**config.mk**
```make
export PLATFORM = asap7
export DESIGN_NAME = audiodac_burst_sched
export DESIGN_NICKNAME = d
export VERILOG_FILES = /design/src/rtl/audiodac_burst_sched.sv
export SDC_FILE = /design/constraint.sdc
export NUM_CORES = 1
export LEC_CHECK = 0
export ABC_AREA = 1
export BUFFER_PORTS_ARGS = -buffer_cell BUFx2_ASAP7_75t_R
export CORE_MARGIN = 2.5
export CORE_UTILIZATION = 40
export CORNER = WC
export CTS_BUF_LIST = BUFx4_ASAP7_75t_R BUFx8_ASAP7_75t_R BUFx16f_ASAP7_75t_R
export DETAILED_ROUTE_END_ITERATION = 6
export PLACE_DENSITY_LB_ADDON = 0.15
export SLEW_MARGIN = 30
export SYNTH_ARGS = -nofsm -noshare
export SYNTH_HDL_FRONTEND = slang
export SYNTH_SLANG_ARGS = --single-unit
```
**constraint.sdc**
```tcl
# times in ps, capacitances in fF
create_clock -name CLK -period 1055 [get_ports CLK]
set_input_delay 211 -clock CLK [delete_from_list [all_inputs] [get_ports CLK]]
set_output_delay 211 -clock CLK [all_outputs]
set_load 1 [all_outputs]
```
**src/rtl/audiodac_burst_sched.sv**
```systemverilog
// Round-robin burst scheduler sharing the audiodac sample FIFO write port between two
// 16-bit sources, inserting a zero word when the FIFO sits empty with nobody to feed it.
module audiodac_burst_sched #(
    parameter int MAX_BURST  = 16,
    parameter int UNDER_WAIT = 8
) (
    input  logic        CLK,
    input  logic        RESET_N,
    input  logic [15:0] src0_data_i,
    input  logic        src0_valid_i,
    output logic        src0_ready_o,
    input  logic [15:0] src1_data_i,
    input  logic        src1_valid_i,
    output logic        src1_ready_o,
    output logic [15:0] fifo_o,
    output logic        fifo_rdy_o,
    input  logic        fifo_ack_i,
    input  logic        fifo_full_i,
    input  logic        fifo_empty_i,
    output logic [1:0]  grant_o,
    output logic        underrun_o,
    output logic [7:0]  underrun_cnt_o
);
    typedef enum logic [2:0] {
        S_IDLE,
        S_ARB,
        S_LOAD,
        S_WAIT_ACK,
        S_REL
    } state_t;

    state_t      state_reg, state_next;
    logic [1:0]  grant_reg, grant_next;
    logic        rr_reg, rr_next;          // 1: src1 wins a tie
    logic        zero_reg, zero_next;      // current burst is a single inserted zero word
    logic [7:0]  word_cnt_reg, word_cnt_next;
    logic [7:0]  wait_cnt_reg, wait_cnt_next;
    logic [15:0] word_reg, word_next;
    logic [7:0]  under_cnt_reg, under_cnt_next;

    logic [1:0]  src_valid;
    logic [1:0]  src_ready;
    logic        load_src;
    logic        burst_end;

    assign src_valid = {src1_valid_i, src0_valid_i};
    assign burst_end = fifo_full_i || (word_cnt_reg == 8'(MAX_BURST))
                    || ((grant_reg & src_valid) == 2'b00) || zero_reg;

    always_ff @(posedge CLK) begin
        if (!RESET_N) begin
            state_reg     <= S_IDLE;
            grant_reg     <= 2'b00;
            rr_reg        <= 1'b0;
            zero_reg      <= 1'b0;
            word_cnt_reg  <= 8'd0;
            wait_cnt_reg  <= 8'd0;
            word_reg      <= 16'd0;
            under_cnt_reg <= 8'd0;
        end else begin
            state_reg     <= state_next;
            grant_reg     <= grant_next;
            rr_reg        <= rr_next;
            zero_reg      <= zero_next;
            word_cnt_reg  <= word_cnt_next;
            wait_cnt_reg  <= wait_cnt_next;
            word_reg      <= word_next;
            under_cnt_reg <= under_cnt_next;
        end
    end

    always_comb begin
        state_next     = state_reg;
        grant_next     = grant_reg;
        rr_next        = rr_reg;
        zero_next      = zero_reg;
        word_cnt_next  = word_cnt_reg;
        wait_cnt_next  = wait_cnt_reg;
        word_next      = word_reg;
        under_cnt_next = under_cnt_reg;
        case (state_reg)
            S_IDLE: begin
                if (fifo_empty_i) state_next = S_ARB;
            end
            S_ARB: begin
                if (src_valid != 2'b00) begin
                    grant_next    = (src_valid == 2'b11) ? (rr_reg ? 2'b10 : 2'b01) : src_valid;
                    zero_next     = 1'b0;
                    word_cnt_next = 8'd0;
                    wait_cnt_next = 8'd0;
                    state_next    = S_LOAD;
                end else if (!fifo_empty_i) begin
                    // FIFO no longer empty: the underrun wait restarts from IDLE
                    wait_cnt_next = 8'd0;
                    state_next    = S_IDLE;
                end else if (wait_cnt_reg == 8'(UNDER_WAIT - 1)) begin
                    grant_next    = 2'b00;
                    zero_next     = 1'b1;
                    word_cnt_next = 8'd0;
                    wait_cnt_next = 8'd0;
                    state_next    = S_LOAD;
                end else begin
                    wait_cnt_next = wait_cnt_reg + 8'd1;
                end
            end
            S_LOAD: begin
                word_next  = zero_reg ? 16'd0 : (grant_reg[1] ? src1_data_i : src0_data_i);
                if (zero_reg && (under_cnt_reg != 8'hFF)) under_cnt_next = under_cnt_reg + 8'd1;
                state_next = S_WAIT_ACK;
            end
            S_WAIT_ACK: begin
                if (fifo_ack_i) begin
                    word_cnt_next = word_cnt_reg + 8'd1;
                    state_next    = S_REL;
                end
            end
            S_REL: begin
                if (!fifo_ack_i) begin
                    if (burst_end) begin
                        if (!zero_reg) rr_next = grant_reg[0];
                        grant_next = 2'b00;
                        zero_next  = 1'b0;
                        state_next = S_IDLE;
                    end else begin
                        state_next = S_LOAD;
                    end
                end
            end
            default: state_next = S_IDLE;
        endcase
    end

    always_comb begin
        load_src   = (state_reg == S_LOAD) && !zero_reg;
        underrun_o = (state_reg == S_LOAD) && zero_reg;
        fifo_rdy_o = (state_reg == S_WAIT_ACK);
    end

    genvar gi;
    generate
        for (gi = 0; gi < 2; gi++) begin : g_ready
            assign src_ready[gi] = load_src & grant_reg[gi];
        end
    endgenerate

    assign src0_ready_o   = src_ready[0];
    assign src1_ready_o   = src_ready[1];
    assign fifo_o         = word_reg;
    assign grant_o        = grant_reg;
    assign underrun_cnt_o = under_cnt_reg;
endmodule

```
======== After elaboration in Yosys (flattened, before gate mapping) ========
Cells that the tools add are included.
operators by class
  add/subtract/negate cells ............... 3
  $mul .................................... 0
  divide/modulo/power cells ............... 0
  order comparisons ....................... 0
  equal/unequal tests ..................... 15
  shift operators ......................... 0
  mux-type cells .......................... 32
  bitwise logic cells ..................... 5
  reductions and logical operators ........ 17
operator list
  cell                   number
  $mux W8                7
  $mux W16               2
  $add A8 B1 Y8 const B  3
  $mux W3                6
  $mux W2                8
  $pmux W8 S2            1
  $pmux W3 S5            1
  $reduce_and A4 Y1      3
  $eq A8 B3 Y1 const B   1
  $eq A8 B5 Y1 const B   1
  $ne A8 B8 Y1 const B   1
  $eq A3 B2 Y1 const B   2
  $ne A2 B2 Y1 const B   3
  $ne A3 B3 Y1 const B   2
  $reduce_bool A2 Y1     3
  $mux W1                5
  $reduce_and A5 Y1      1
  $ne A4 B4 Y1 const B   1
  $pmux W2 S2            1
  $eq A3 B1 Y1 const B   1
  $eq A3 B3 Y1 const B   1
  $logic_and A1 B1 Y1    3
  $logic_not A3 Y1       1
  $logic_or A1 B1 Y1     3
  other kinds (9)        11
storage, ports and cells
  register bits after elaboration ......... 47
  latch bits .............................. 0
  RAM bits ................................ 0
  ROM bits ................................ 0
  logic and storage cells ................. 80
  memories ................................ 0

======== Longest topological paths before layout ========
Gate-level depths: netlist (run 1).
  depth after elaboration ................. 7
  depth in mapped cells ................... 9

======== Worst setup path after synthesis (run 1) ========
Ideal clock, no wire load.
  kind .................................... flip-flop to output port
  start ................................... register grant_reg[1] (netlist: grant_o[1])
  end ..................................... output port src1_ready_o
  arrival time ............................ 312.3 ps
  data required time ...................... 844.0 ps
  slack ................................... 531.7 ps
  cell stages (with the launch flop) ...... 5
  buffers on the path ..................... 2
  cells stage by stage .................... DFFHQNx1 -> INVx1 -> BUFx2 -> BUFx2 -> AND3x1
on the way
  word-level cells in the longest chain between the ends .. 1
RTL lines
  item                    RTL line  source
  start, declared         33        logic [1:0] grant_reg, grant_next;
  start signal, assigned  62        grant_reg <= grant_next;
  $and A1 B1 Y1           142       assign src_ready[gi] = load_src & grant_reg[gi];
  end, declared           14        output logic src1_ready_o,
Every way passes these cells.

======== Worst setup path after layout (run 1) ========
  start ................................... register grant_reg[1] (netlist: grant_o[1])
  end ..................................... output port grant_o[1]
RTL lines
  item           RTL line  source
  end, declared  20        output logic [1:0] grant_o,
No word-level cell between the ends.

==> results of run 1 <==
-- power by group through the flow --
stage	clock (mW)	combinational, mW	sequential (mW)
floorplan	0	0.0210	0.0476
global placement	0	0.0253	0.0481
detailed placement	0	0.0255	0.0481
CTS	0.0312	0.0256	0.0463
global route	0.0320	0.0269	0.0464
finish	0.0304	0.0252	0.0462
-- cells by family (layout without fill, tap and decap cells) --
kind of cell	count (synthesis)	count (layout)	share of synthesized area (%)
AOI/OAI and AO/OA	95	95	23.34
xor gates and xnor gates	7	7	2.454
buffers and inverters	70	134	7.896
DFF	47	47	29.57
and+or+nand+nor	178	178	36.74
-- per-layer routing --
metal  vias up  share of wire, %  global-route usage [%]
M3         149                40                   8.105
M4          36               8.9                   1.760
M6           0                 0                       0
M5           0               4.2                   1.501
M7           -                 0                       0
M2        1773                46                   12.02
M1        1388                 -                       -
-- cell usage in the layout (no fill, tap or decap), types with 2 or more instances in the layout --
master / count
BUFx8: 2
AOI21x1: 59
BUFx2: 70
NOR3x1: 3
OR3x1: 21
XOR2x2: 6
INVx2: 5
NAND2x1: 70
OAI21x1: 22
INVx1: 50
AO21x1: 5
AND3x1: 13
NAND3x1: 11
NOR2x2: 4
BUFx4: 5
AND2x2: 30
NOR2x1: 25
DFFHQNx1: 47
OA21x2: 8
-- worst max-delay path: cells and delay by family, from the launching register on --
| kind | cells | cell delay [ps] |
|---|---|---|
| buf+inv | 3 | 205 |
| flops | 1 | 144 |
-- path summary, 6_finish.rpt --
| check | startpoint | end | slack, ps |
|---|---|---|---|
| setup / recovery | grant_o[1]$_SDFFE_PN0P_ | grant_o[1] | 408 |
| hold / removal | wait_cnt_reg[7]$_SDFFE_PN0P_ | wait_cnt_reg[7]$_SDFFE_PN0P_ | 88 |
| setup reg to reg | grant_o[1]$_SDFFE_PN0P_ | grant_o[1]$_SDFFE_PN0P_ | 551 |
| hold reg to reg | wait_cnt_reg[7]$_SDFFE_PN0P_ | wait_cnt_reg[7]$_SDFFE_PN0P_ | 88 |
-- cell type report --
| class | count | area share (%) |
|---|---|---|
| Multi-Input combinational cell | 280 | 53.88 |
| Sequential cell | 47 | 25.47 |
| Timing Repair Buffer | 70 | 9.485 |
| Inverter | 56 | 4.743 |
| Tap cell | 78 | 4.228 |
| Clock buffer | 8 | 2.195 |
-- metrics by stage --
| step | total power, mW | instances |
|---|---|---|
| floorplan | 0.06858 | 397 |
| finish | 0.1019 | 539 |
| global route | 0.1053 | 539 |
| CTS | 0.1030 | 539 |
| global placement | 0.07345 | 531 |
| detailed placement | 0.07359 | 531 |
==> key figures, run 1 <==
Global routing
  – Overall routing resource usage: 4.775%
  – First-pass GRT wire length: 1.558 mm
  – Total grt overflow: 0
  – Pin count of the biggest net entering global routing: 33
  – Vias in the first global route: 3072

Worst setup path
  – Crit. End Element: output port
  – CP max stage delay: 144 ps
  – Critical-path cell list: INVx1 > BUFx2 > BUFx2
  – WS Path Type: flip-flop to output port
  – Crit path required time: 844 ps
  – CP Max Fanout: 19
  – Worst r2r path cells: 8
  – Slowest cell on the critical path: DFFHQNx1
  – CP most frequent cell: BUFx2
  – WP data arrival: 436 ps
  – Worst setup SP type: flip-flop

Finish
  – Largest register FFs: 16
  – Share of cells above drive strength 1: 29.07%
  – Filler cell count: 618
  – Core Util, Final: 47.79%
  – Post-route design area: 53.80 um2
  – P&R area growth vs syn: 16.07%
  – FF/Latch Area: 13.71 um2
  – # diodes: 0
  – Final layout net count: 499
  – Multi-input gate area: 28.99 um2

Power and ir drop
  – Leakage: 656.1 nW
  – PwrDens: 1893 nW/um2
  – Logic pwr share: 24.8%
  – Net Sw Frac: 29.90%
  – Max IR drop VDD: 0.0007693 V
  – Int Power: 0.07075 mW
  – Sequential share of power: 45.4%
  – Clk pwr share: 29.8%
  – Net Sw Power: 0.03046 mW

STA
  – Clock skew after layout: 6.158 ps
  – Peak Freq: 1546 MHz
  – Worst slew margin: 35.55%
  – Worst hold slack: 87.84 ps
  – Setup_tns: 0 ps
  – Hold Vio Cnt, Final: 0
  – Final Max Tran Viols: 0
  – Slew at the pin closest to its max-slew limit: 206.2 ps
  – Min Tclk post-route: 647.0 ps
  – Final worst slack: 408.0 ps
  – Final Cycle Share: 61.33%
  – Finish-stage setup viols: 0
  – RSZ-0062 raised after global routing: false

Die
  – Die ar.: 248.5 um2
  – Die Y: 15.76 um
  – Rows: 39
  – Num ports: 69
  – Initial Util: 41.17%
  – Core ar.: 112.6 um2
  – Die X: 15.76 um

Job
  – Max Cap Viol: 0

Routing
  – M2 Wirelength: 456 um
  – Via/cell ratio: 6.208
  – 1st-iter DRT viols: 39
  – Final ANT Viol Nets: 0
  – # DRC: 0
  – DR pass1 iterations: 2
  – DR WL M4: 87 um
  – Wire length per cell: 1.824 um
  – WL final: 983 um
  – Via count: 3346
  – Wire length on M3: 398 um

Synth
  – Top FF cell, synth: DFFHQNx1
  – Yosys cell types: 23
  – Post-synth top area share: 29.57%
  – Async SR Flop Fraction: 0%
  – Top area cells in the synthesized netlist: DFFHQNx1, AOI21x1, NAND2x1
  – Cell Area, Synth: 46.35 um2
  – Synth cell count leaders: NAND2x1, AOI21x1, INVx1
  – Area leader, netlist: DFFHQNx1
  – Ys Warns: 1
  – Syn_nets: 436
  – Count leader, synth: NAND2x1
  – Syn avg cell area: 0.1168 um2
  – Flop and latch count out of synthesis: 47
  – Mapped Cells: 397
  – Sequential area share after synthesis: 29.57%

Clock network
  – Num CTS Buffers: 5
  – Clock Sinks: 47
  – CTS resizes: 0
  – Root Driver: BUFx4
  – Clock transition at path regs: 41 ps
  – Hold_buf cts: 0
  – Total setup buffers inserted after CTS: 0
  – H-tree depth: 2
  – CTS tree: done
  – Skew-Pair Late Insertion Delay: 85 ps
  – Clock tree buffer depth: 2

Place
  – DP Wirelength: 792.2 um
  – Pre-CTS WS: 464.5 ps
  – Port-buffer cells: 68
  – Final RePlAce weighted congestion: 0.5106
  – Placed cell area: 52.62 um2

Run status
  – Outcome: finished clean

Worst hold path
  – Worst hold path cell count: 1
  – Hold Crit Class: flip-flop to flip-flop
(Power assumes the default switching activity.)
==> run 2, diff against run 1 <==
--- a/config.mk
+++ b/config.mk
@@ -5,7 +5,7 @@
 export SDC_FILE = /design/constraint.sdc
 export NUM_CORES = 1
 export LEC_CHECK = 0
-export ABC_AREA = 1
+export ABC_AREA = 0
 export BUFFER_PORTS_ARGS = -buffer_cell BUFx2_ASAP7_75t_R
 export CORE_MARGIN = 2.5
 export CORE_UTILIZATION = 40
==> constraint.sdc (replaced) <==
# times in ps, capacitances in fF
create_clock -name CLK -period 660 [get_ports CLK]
set_input_delay 132 -clock CLK [delete_from_list [all_inputs] [get_ports CLK]]
set_output_delay 132 -clock CLK [all_outputs]
set_load 1 [all_outputs]
==> run 2 against run 1 <==
  * Synthesized cell count is 14% lower
  * Synthesized area is 13% lower
  * Global-route usage is 0.20 points lower
  * Worst setup slack worse by 300 ps
  * Sequential share of layout area up 5.0 points
  * Power up 56%
  * Hold slack better by 2.7 ps
  * Sequential cell count unchanged
  * Critical path depth unchanged
  * Design area down 16%
  * First-iteration DRC count rose by 87%
  * Critical path type unchanged
  * Critical endpoint is now src1_ready_o
==> key figures, run 2 <==
Synth
  – Compound-Gate Fraction of Synth Area: 25.26% (was 23.34%)
  – Mapped Cells: 342 (was 397)
  – Simple-gate area share of the yosys netlist: 26.96% (was 36.74%)
  – Syn avg cell area: 0.1181 um2 (was 0.1168 um2)
  – Largest family of logic cells by synthesized area: simple AND/OR/NAND/NOR gates (unchanged)
  – Area leader, netlist: DFFHQNx1 (unchanged)
  – Ys Warns: 1 (unchanged)
  – Synth cell count leaders: DFFHQNx1, INVx1, AO21x1 (was NAND2x1, AOI21x1, INVx1)
  – Post-synth top area share: 33.92% (was 29.57%)
  – Top FF cell, synth: DFFHQNx1 (unchanged)
  – Flop and latch count out of synthesis: 47 (unchanged)
  – Yosys cell types: 33 (was 23)
  – Sequential area share after synthesis: 33.92% (was 29.57%)
  – Syn_nets: 381 (was 436)
  – Top area cells in the synthesized netlist: DFFHQNx1, AO21x1, OA211x2 (was DFFHQNx1, AOI21x1, NAND2x1)
  – XOR/XNOR Fraction of Synth Area: 0.7939% (was 2.454%)
  – Count leader, synth: DFFHQNx1 (was NAND2x1)
  – Post-synthesis adder-cell area fraction: 0% (unchanged)
  – Async SR Flop Fraction: 0% (unchanged)
  – Cell Area, Synth: 40.40 um2 (was 46.35 um2)

Routing
  – Via count: 3001 (was 3346)
  – # DRC: 0 (unchanged)
  – DR pass1 iterations: 4 (was 2)
  – Via/cell ratio: 6.684 (was 6.208)
  – Wire length per cell: 1.938 um (was 1.824 um)
  – Wire length on M3: 340 um (was 398 um)
  – M2 Wirelength: 378 um (was 456 um)
  – DR WL M4: 72 um (was 87 um)
  – WL final: 870 um (was 983 um)
  – Final ANT Viol Nets: 0 (unchanged)
  – 1st-iter DRT viols: 73 (was 39)

STA
  – Worst slew margin: 44.36% (was 35.55%)
  – Final Max Tran Viols: 0 (unchanged)
  – Slew at the pin closest to its max-slew limit: 178.1 ps (was 206.2 ps)
  – RSZ-0062 raised after global routing: false (unchanged)
  – Final Cycle Share: 83.32%
  – Peak Freq: 1819 MHz
  – Hold Vio Cnt, Final: 0 (unchanged)
  – Setup_tns: 0 ps (unchanged)
  – Min Tclk post-route: 549.9 ps
  – Clock skew after layout: 5.301 ps (was 6.158 ps)
  – Finish-stage setup viols: 0 (unchanged)

Worst setup path
  – Critical-path cell list: INVx1 > AND3x1 > BUFx2 (was INVx1 > BUFx2 > BUFx2)
  – Crit path required time: 528 ps (was 844 ps)
  – WS Path Type: flip-flop to output port (unchanged)
  – WP data arrival: 418 ps (was 436 ps)
  – Crit. End Element: output port (unchanged)
  – CP Max Fanout: 17 (was 19)
  – Slowest cell on the critical path: DFFHQNx1 (unchanged)
  – Flop-to-flop setup slack: 181 ps (was 551 ps)
  – CP max stage delay: 142 ps (was 144 ps)
  – Worst setup SP type: flip-flop (unchanged)

Power and ir drop
  – Net Sw Frac: 28.63% (was 29.90%)
  – Int Power: 0.1132 mW (was 0.07075 mW)
  – Max IR drop VDD: 0.001440 V (was 0.0007693 V)
  – Sequential share of power: 49.8% (was 45.4%)
  – Net Sw Power: 0.04563 mW (was 0.03046 mW)
  – Logic pwr share: 28.3% (was 24.8%)
  – Clk pwr share: 21.9% (was 29.8%)
  – PwrDens: 3539 nW/um2 (was 1893 nW/um2)
  – Leakage: 561.9 nW (was 656.1 nW)

Die
  – Rows: 36 (was 39)
  – Die X: 15.05 um (was 15.76 um)
  – Num ports: 69 (unchanged)
  – Die ar.: 226.5 um2 (was 248.5 um2)
  – Core ar.: 97.10 um2 (was 112.6 um2)
  – Initial Util: 41.61% (was 41.17%)
  – Die Y: 15.05 um (was 15.76 um)

Finish
  – Filler cell count: 534 (was 618)
  – # diodes: 0 (unchanged)
  – Core Util, Final: 46.37% (was 47.79%)
  – Most frequent cells in the layout: BUFx2, DFFHQNx1, INVx1 (was NAND2x1, BUFx2, AOI21x1)
  – P&R area growth vs syn: 11.44% (was 16.07%)
  – Share of cells above drive strength 1: 37.67% (was 29.07%)
  – Largest register FFs: 16 (unchanged)
  – Most common cell after layout, fill and taps aside: BUFx2
  – Final layout net count: 416 (was 499)

Run status
  – Outcome: finished clean (unchanged)

Clock network
  – Clock transition at path regs: 39 ps (was 41 ps)
  – Clock tree buffer depth: 2 (unchanged)
  – CTS tree: done (unchanged)
  – Skew-Pair Late Insertion Delay: 82 ps (was 85 ps)
  – H-tree depth: 2 (unchanged)
  – Num CTS Buffers: 5 (unchanged)
  – Hold_buf cts: 0 (unchanged)
  – Total setup buffers inserted after CTS: 0 (unchanged)
  – CTS resizes: 0 (unchanged)
  – Clock Sinks: 47 (unchanged)
  – Root Driver: BUFx4 (unchanged)

Place
  – DP Wirelength: 683.7 um (was 792.2 um)
  – Final RePlAce weighted congestion: 0.5221 (was 0.5106)
  – Port-buffer cells: 68 (unchanged)

Global routing
  – Overall routing resource usage: 4.575% (was 4.775%)
  – Pin count of the biggest net entering global routing: 39 (was 33)
  – Vias in the first global route: 2730 (was 3072)
  – First-pass GRT wire length: 1.374 mm (was 1.558 mm)
  – Total grt overflow: 0 (unchanged)

Job
  – Max Cap Viol: 0 (unchanged)

Worst hold path
  – Hold Crit Class: flip-flop to flip-flop (unchanged)
## run 2: cell types whose count changed after synthesis, sizes merged, moves of 13 or more
cell	previous run	this run
BUF	14	43
INV	56	42
AO21	5	40
NAND2	70	18
OAI21	22	6
NOR2	29	12
AND3	13	26
AOI21	59	2
OA211	1	25
## run 2: routing by layer
| metal | up-vias | track usage, % | part of all wire [%] |
|---|---|---|---|
| M2 | 1553 | 10.80 | 43 |
| M5 | 6 | 2.706 | 9.1 |
| M1 | 1232 | - | - |
| M3 | 158 | 7.303 | 39 |
| M4 | 52 | 1.847 | 8.3 |
| M6 | 0 | 0 | 0 |
| M7 | - | 0 | 0 |
## run 2: layout make-up
| type | count | area [um2] | area share, % |
|---|---|---|---|
| multi-input combinational | 210 | 21.42 | 47.57 |
| inverter | 42 | 1.881 | 4.177 |
| clock inverter | 1 | 0.05832 | 0.1295 |
| tap | 72 | 2.100 | 4.663 |
| sequential | 47 | 13.71 | 30.44 |
| clock buffer | 6 | 0.6853 | 1.522 |
| timing repair buffer | 71 | 5.176 | 11.50 |
## run 2: final timing paths
| kind | startpoint | endpoint | cells past startpoint |
|---|---|---|---|
| worst max register to register | state_reg[0]$_SDFFE_PN0P_ | word_cnt_reg[0]$_SDFFE_PN0P_ | 5 |
| worst min-delay path | underrun_cnt_o[7]$_SDFFE_PN0P_ | underrun_cnt_o[6]$_SDFFE_PN0P_ | 1 |
| worst max-delay path | grant_o[1]$_SDFFE_PN0P_ | src1_ready_o | 3 |
| worst min register to register | underrun_cnt_o[7]$_SDFFE_PN0P_ | underrun_cnt_o[6]$_SDFFE_PN0P_ | 1 |
## run 2: cell families (layout without fill, tap and decap cells)
family	Yosys count	in the layout
AOI/OAI and AO/OA	90	90
xor gates and xnor gates	2	2
buffers and inverters	85	120
DFF	47	47
and+or+nand+nor	118	118
## run 2: critical path: cells and delay by family (launching register included)
kind                   cells  cell delay [ps]
and+or+nand+nor            1               58
buffers and inverters      2              134
DFF                        1              142
## run 2: metrics by stage
| stage | hold slack (ps) | power [mW] | instance area (um2) | setup slack [ps] | cells |
|---|---|---|---|---|---|
| 2_1_floorplan | 87.13 | 0.1230 | 40.40 | 224.3 | 342 |
| 3_3_place_gp | 92.10 | 0.1276 | 44.28 | 189.9 | 442 |
| 3_5_place_dp | 91.83 | 0.1278 | 44.28 | 181.6 | 442 |
| 4_1_cts | 91.70 | 0.1608 | 45.02 | 101.7 | 449 |
| 5_1_grt | 98.32 | 0.1654 | 45.02 | 82.97 | 449 |
| 6_report | 90.50 | 0.1593 | 45.02 | 110.1 | 449 |
## run 2: power groups by stage
stage	Sequential, mW	Combinational (mW)	Clock, mW
after global placement	0.0821	0.0456	0
after floorplan	0.0807	0.0423	0
final	0.0793	0.0451	0.0349
after CTS	0.0793	0.0457	0.0358
after detailed placement	0.0822	0.0456	0
after global routing	0.0797	0.0482	0.0376
==> run 3, diff against run 2 <==
--- a/config.mk
+++ b/config.mk
@@ -5,7 +5,7 @@
 export SDC_FILE = /design/constraint.sdc
 export NUM_CORES = 1
 export LEC_CHECK = 0
-export ABC_AREA = 0
+export ABC_AREA = 1
 export BUFFER_PORTS_ARGS = -buffer_cell BUFx2_ASAP7_75t_R
 export CORE_MARGIN = 2.5
 export CORE_UTILIZATION = 40
==> constraint.sdc (replaced) <==
# times in ps, capacitances in fF
create_clock -name CLK -period 530 [get_ports CLK]
set_input_delay 106 -clock CLK [delete_from_list [all_inputs] [get_ports CLK]]
set_output_delay 106 -clock CLK [all_outputs]
set_load 1 [all_outputs]
==> run 3 against run 2 <==
  * Non-clock buffer count up 4
  * Die area up 9.7%
  * Sequential share of layout area down 5.2 points
  * First-iteration DRC count down 23%
  * Sequential cell count unchanged
  * Global-route usage up 0.23 points
  * Cell count up 21%
  * Hold slack worse by 24 ps
  * Critical path type unchanged
  * Critical endpoint is now underrun_o
  * Largest power group unchanged
==> key figures, run 3 (same netlist as run 1, synthesis figures left out) <==
Run status
  – Outcome: finished clean (unchanged)

Finish
  – Share of cells above drive strength 1: 29.83% (was 37.67%)
  – Most common cell after layout, fill and taps aside: BUFx2 (unchanged)
  – Final layout net count: 504 (was 416)
  – FF/Latch Area: 13.71 um2 (unchanged)
  – Largest register FFs: 16 (unchanged)
  – Filler cell count: 618 (was 534)
  – Multi-input gate area: 28.99 um2 (was 21.42 um2)
  – P&R area growth vs syn: 17.05% (was 11.44%)
  – Most frequent cells in the layout: BUFx2, NAND2x1, AOI21x1 (was BUFx2, DFFHQNx1, INVx1)
  – # diodes: 0 (unchanged)

Global routing
  – Global route hottest layer: M2 (unchanged)
  – Overall routing resource usage: 4.803% (was 4.575%)
  – M4 usage: 1.776% (was 1.847%)
  – Pin count of the biggest net entering global routing: 33 (was 39)
  – Vias in the first global route: 3104 (was 2730)
  – First-pass GRT wire length: 1.556 mm (was 1.374 mm)
  – Total grt overflow: 0 (unchanged)
  – GR Layer Usage M2: 11.98% (was 10.80%)
  – GR Layer Usage M3: 8.225% (was 7.303%)

Routing
  – DR WL M4: 82 um (was 72 um)
  – Final ANT Viol Nets: 0 (unchanged)
  – Via/cell ratio: 6.015 (was 6.684)
  – # DRC: 0 (unchanged)
  – Via count: 3272 (was 3001)
  – Wire length per cell: 1.768 um (was 1.938 um)
  – Wire length on M3: 404 um (was 340 um)
  – M2 Wirelength: 437 um (was 378 um)
  – 1st-iter DRT viols: 56 (was 73)
  – DR pass1 iterations: 3 (was 4)
  – WL final: 962 um (was 870 um)

Clock network
  – CTS tree: done (unchanged)
  – Total setup buffers inserted after CTS: 0 (unchanged)
  – Clock tree buffer depth: 2 (unchanged)
  – Clock Sinks: 47 (unchanged)
  – Root Driver: BUFx4 (unchanged)
  – Clock transition at path regs: 41 ps (was 39 ps)
  – CTS resizes: 0 (unchanged)
  – Num CTS Buffers: 5 (unchanged)
  – Skew-Pair Late Insertion Delay: 84 ps (was 82 ps)
  – Hold_buf cts: 0 (unchanged)
  – H-tree depth: 2 (unchanged)

Die
  – Die X: 15.76 um (was 15.05 um)
  – Initial Util: 41.17% (was 41.61%)
  – Die ar.: 248.5 um2 (was 226.5 um2)
  – Num ports: 69 (unchanged)
  – Die Y: 15.76 um (was 15.05 um)
  – Core ar.: 112.6 um2 (was 97.10 um2)
  – Rows: 39 (was 36)

STA
  – Worst hold slack: 66.68 ps (was 90.50 ps)
  – Worst slew margin: 34.18% (was 44.36%)
  – Final worst slack: 20.47 ps (was 110.1 ps)
  – Final Cycle Share: 96.14%
  – Setup_tns: 0 ps (unchanged)
  – Slew at the pin closest to its max-slew limit: 210.6 ps (was 178.1 ps)
  – Clock skew after layout: 4.906 ps (was 5.301 ps)
  – Hold Vio Cnt, Final: 0 (unchanged)
  – Min Tclk post-route: 509.5 ps
  – Final Max Tran Viols: 0 (unchanged)
  – RSZ-0062 raised after global routing: false (unchanged)
  – Peak Freq: 1963 MHz
  – Finish-stage setup viols: 0 (unchanged)

Power and ir drop
  – Leakage: 666.5 nW (was 561.9 nW)
  – Max IR drop VDD: 0.001447 V (was 0.001440 V)
  – PwrDens: 3736 nW/um2 (was 3539 nW/um2)
  – Power Total: 0.2027 mW (was 0.1593 mW)

Worst setup path
  – Crit path required time: 424 ps (was 528 ps)
  – Crit. End Element: output port (unchanged)
  – Worst setup SP type: flip-flop (unchanged)
  – Critical-path cell list: NAND2x1 > NOR2x1 > AND2x2 > BUFx2 (was INVx1 > AND3x1 > BUFx2)
  – WS Path Type: flip-flop to output port (unchanged)
  – CP Max Fanout: 5 (was 17)
  – Flop-to-flop setup slack: 87 ps (was 181 ps)
  – WP data arrival: 404 ps (was 418 ps)
  – CP max stage delay: 117 ps (was 142 ps)
  – Slowest cell on the critical path: DFFHQNx1 (unchanged)

Worst hold path
  – Hold Crit Class: input port to flip-flop (was flip-flop to flip-flop)

Place
  – Pre-CTS WS: 96.95 ps (was 181.6 ps)
  – Port-buffer cells: 68 (unchanged)
  – DP Wirelength: 779.4 um (was 683.7 um)
  – Final RePlAce weighted congestion: 0.5131 (was 0.5221)

Job
  – Max Cap Viol: 0 (unchanged)
## run 3: final cells by class
class / instances / share of cell area [%]
multi-input combinational: 280 / 53.43
tap: 78 / 4.192
inverter: 56 / 4.703
clock buffer: 8 / 2.177
sequential: 47 / 25.26
timing repair buffer: 75 / 10.24
## run 3: routing by layer
| metal | vias up | part of all wire [%] |
|---|---|---|
| M1 | 1399 | - |
| M2 | 1704 | 45 |
| M3 | 137 | 42 |
| M4 | 32 | 8.5 |
| M5 | 0 | 3.8 |
| M6 | 0 | 0 |
| M7 | - | 0 |
## run 3: stage by stage
stage | cells | util (%) | cell area (um2)
after floorplan | 397 | - | 46.35
after global placement | 536 | 47.14 | 53.07
after detailed placement | 536 | 47.14 | 53.07
after CTS | 544 | 48.19 | 54.25
after global routing | 544 | 48.19 | 54.25
final | 544 | 48.19 | 54.25
## run 3: power by group
group	internal, mW	leakage (nW)	switching (mW)
combinational	0.0200	525	0.0304
sequential	0.0883	119	0.00318
clock	0.0332	21.9	0.0270
## run 3: path summary, 6_finish.rpt
| path | to | startpoint | depth (start not counted) |
|---|---|---|---|
| max reg2reg | grant_o[1]$_SDFFE_PN0P_ | state_reg[1]$_SDFFE_PN0P_ | 7 |
| min | rr_reg$_SDFFE_PN0P_ | RESET_N | 3 |
| min reg2reg | wait_cnt_reg[7]$_SDFFE_PN0P_ | wait_cnt_reg[7]$_SDFFE_PN0P_ | 1 |
| max | underrun_o | state_reg[2]$_SDFFE_PN0P_ | 4 |
## run 3: worst max-delay path: cells and delay by family, from the launching register on
family	cells	cell delay (ps)
buffers and inverters	1	37
AND/OR/NAND/NOR	3	163
flip-flops	1	117
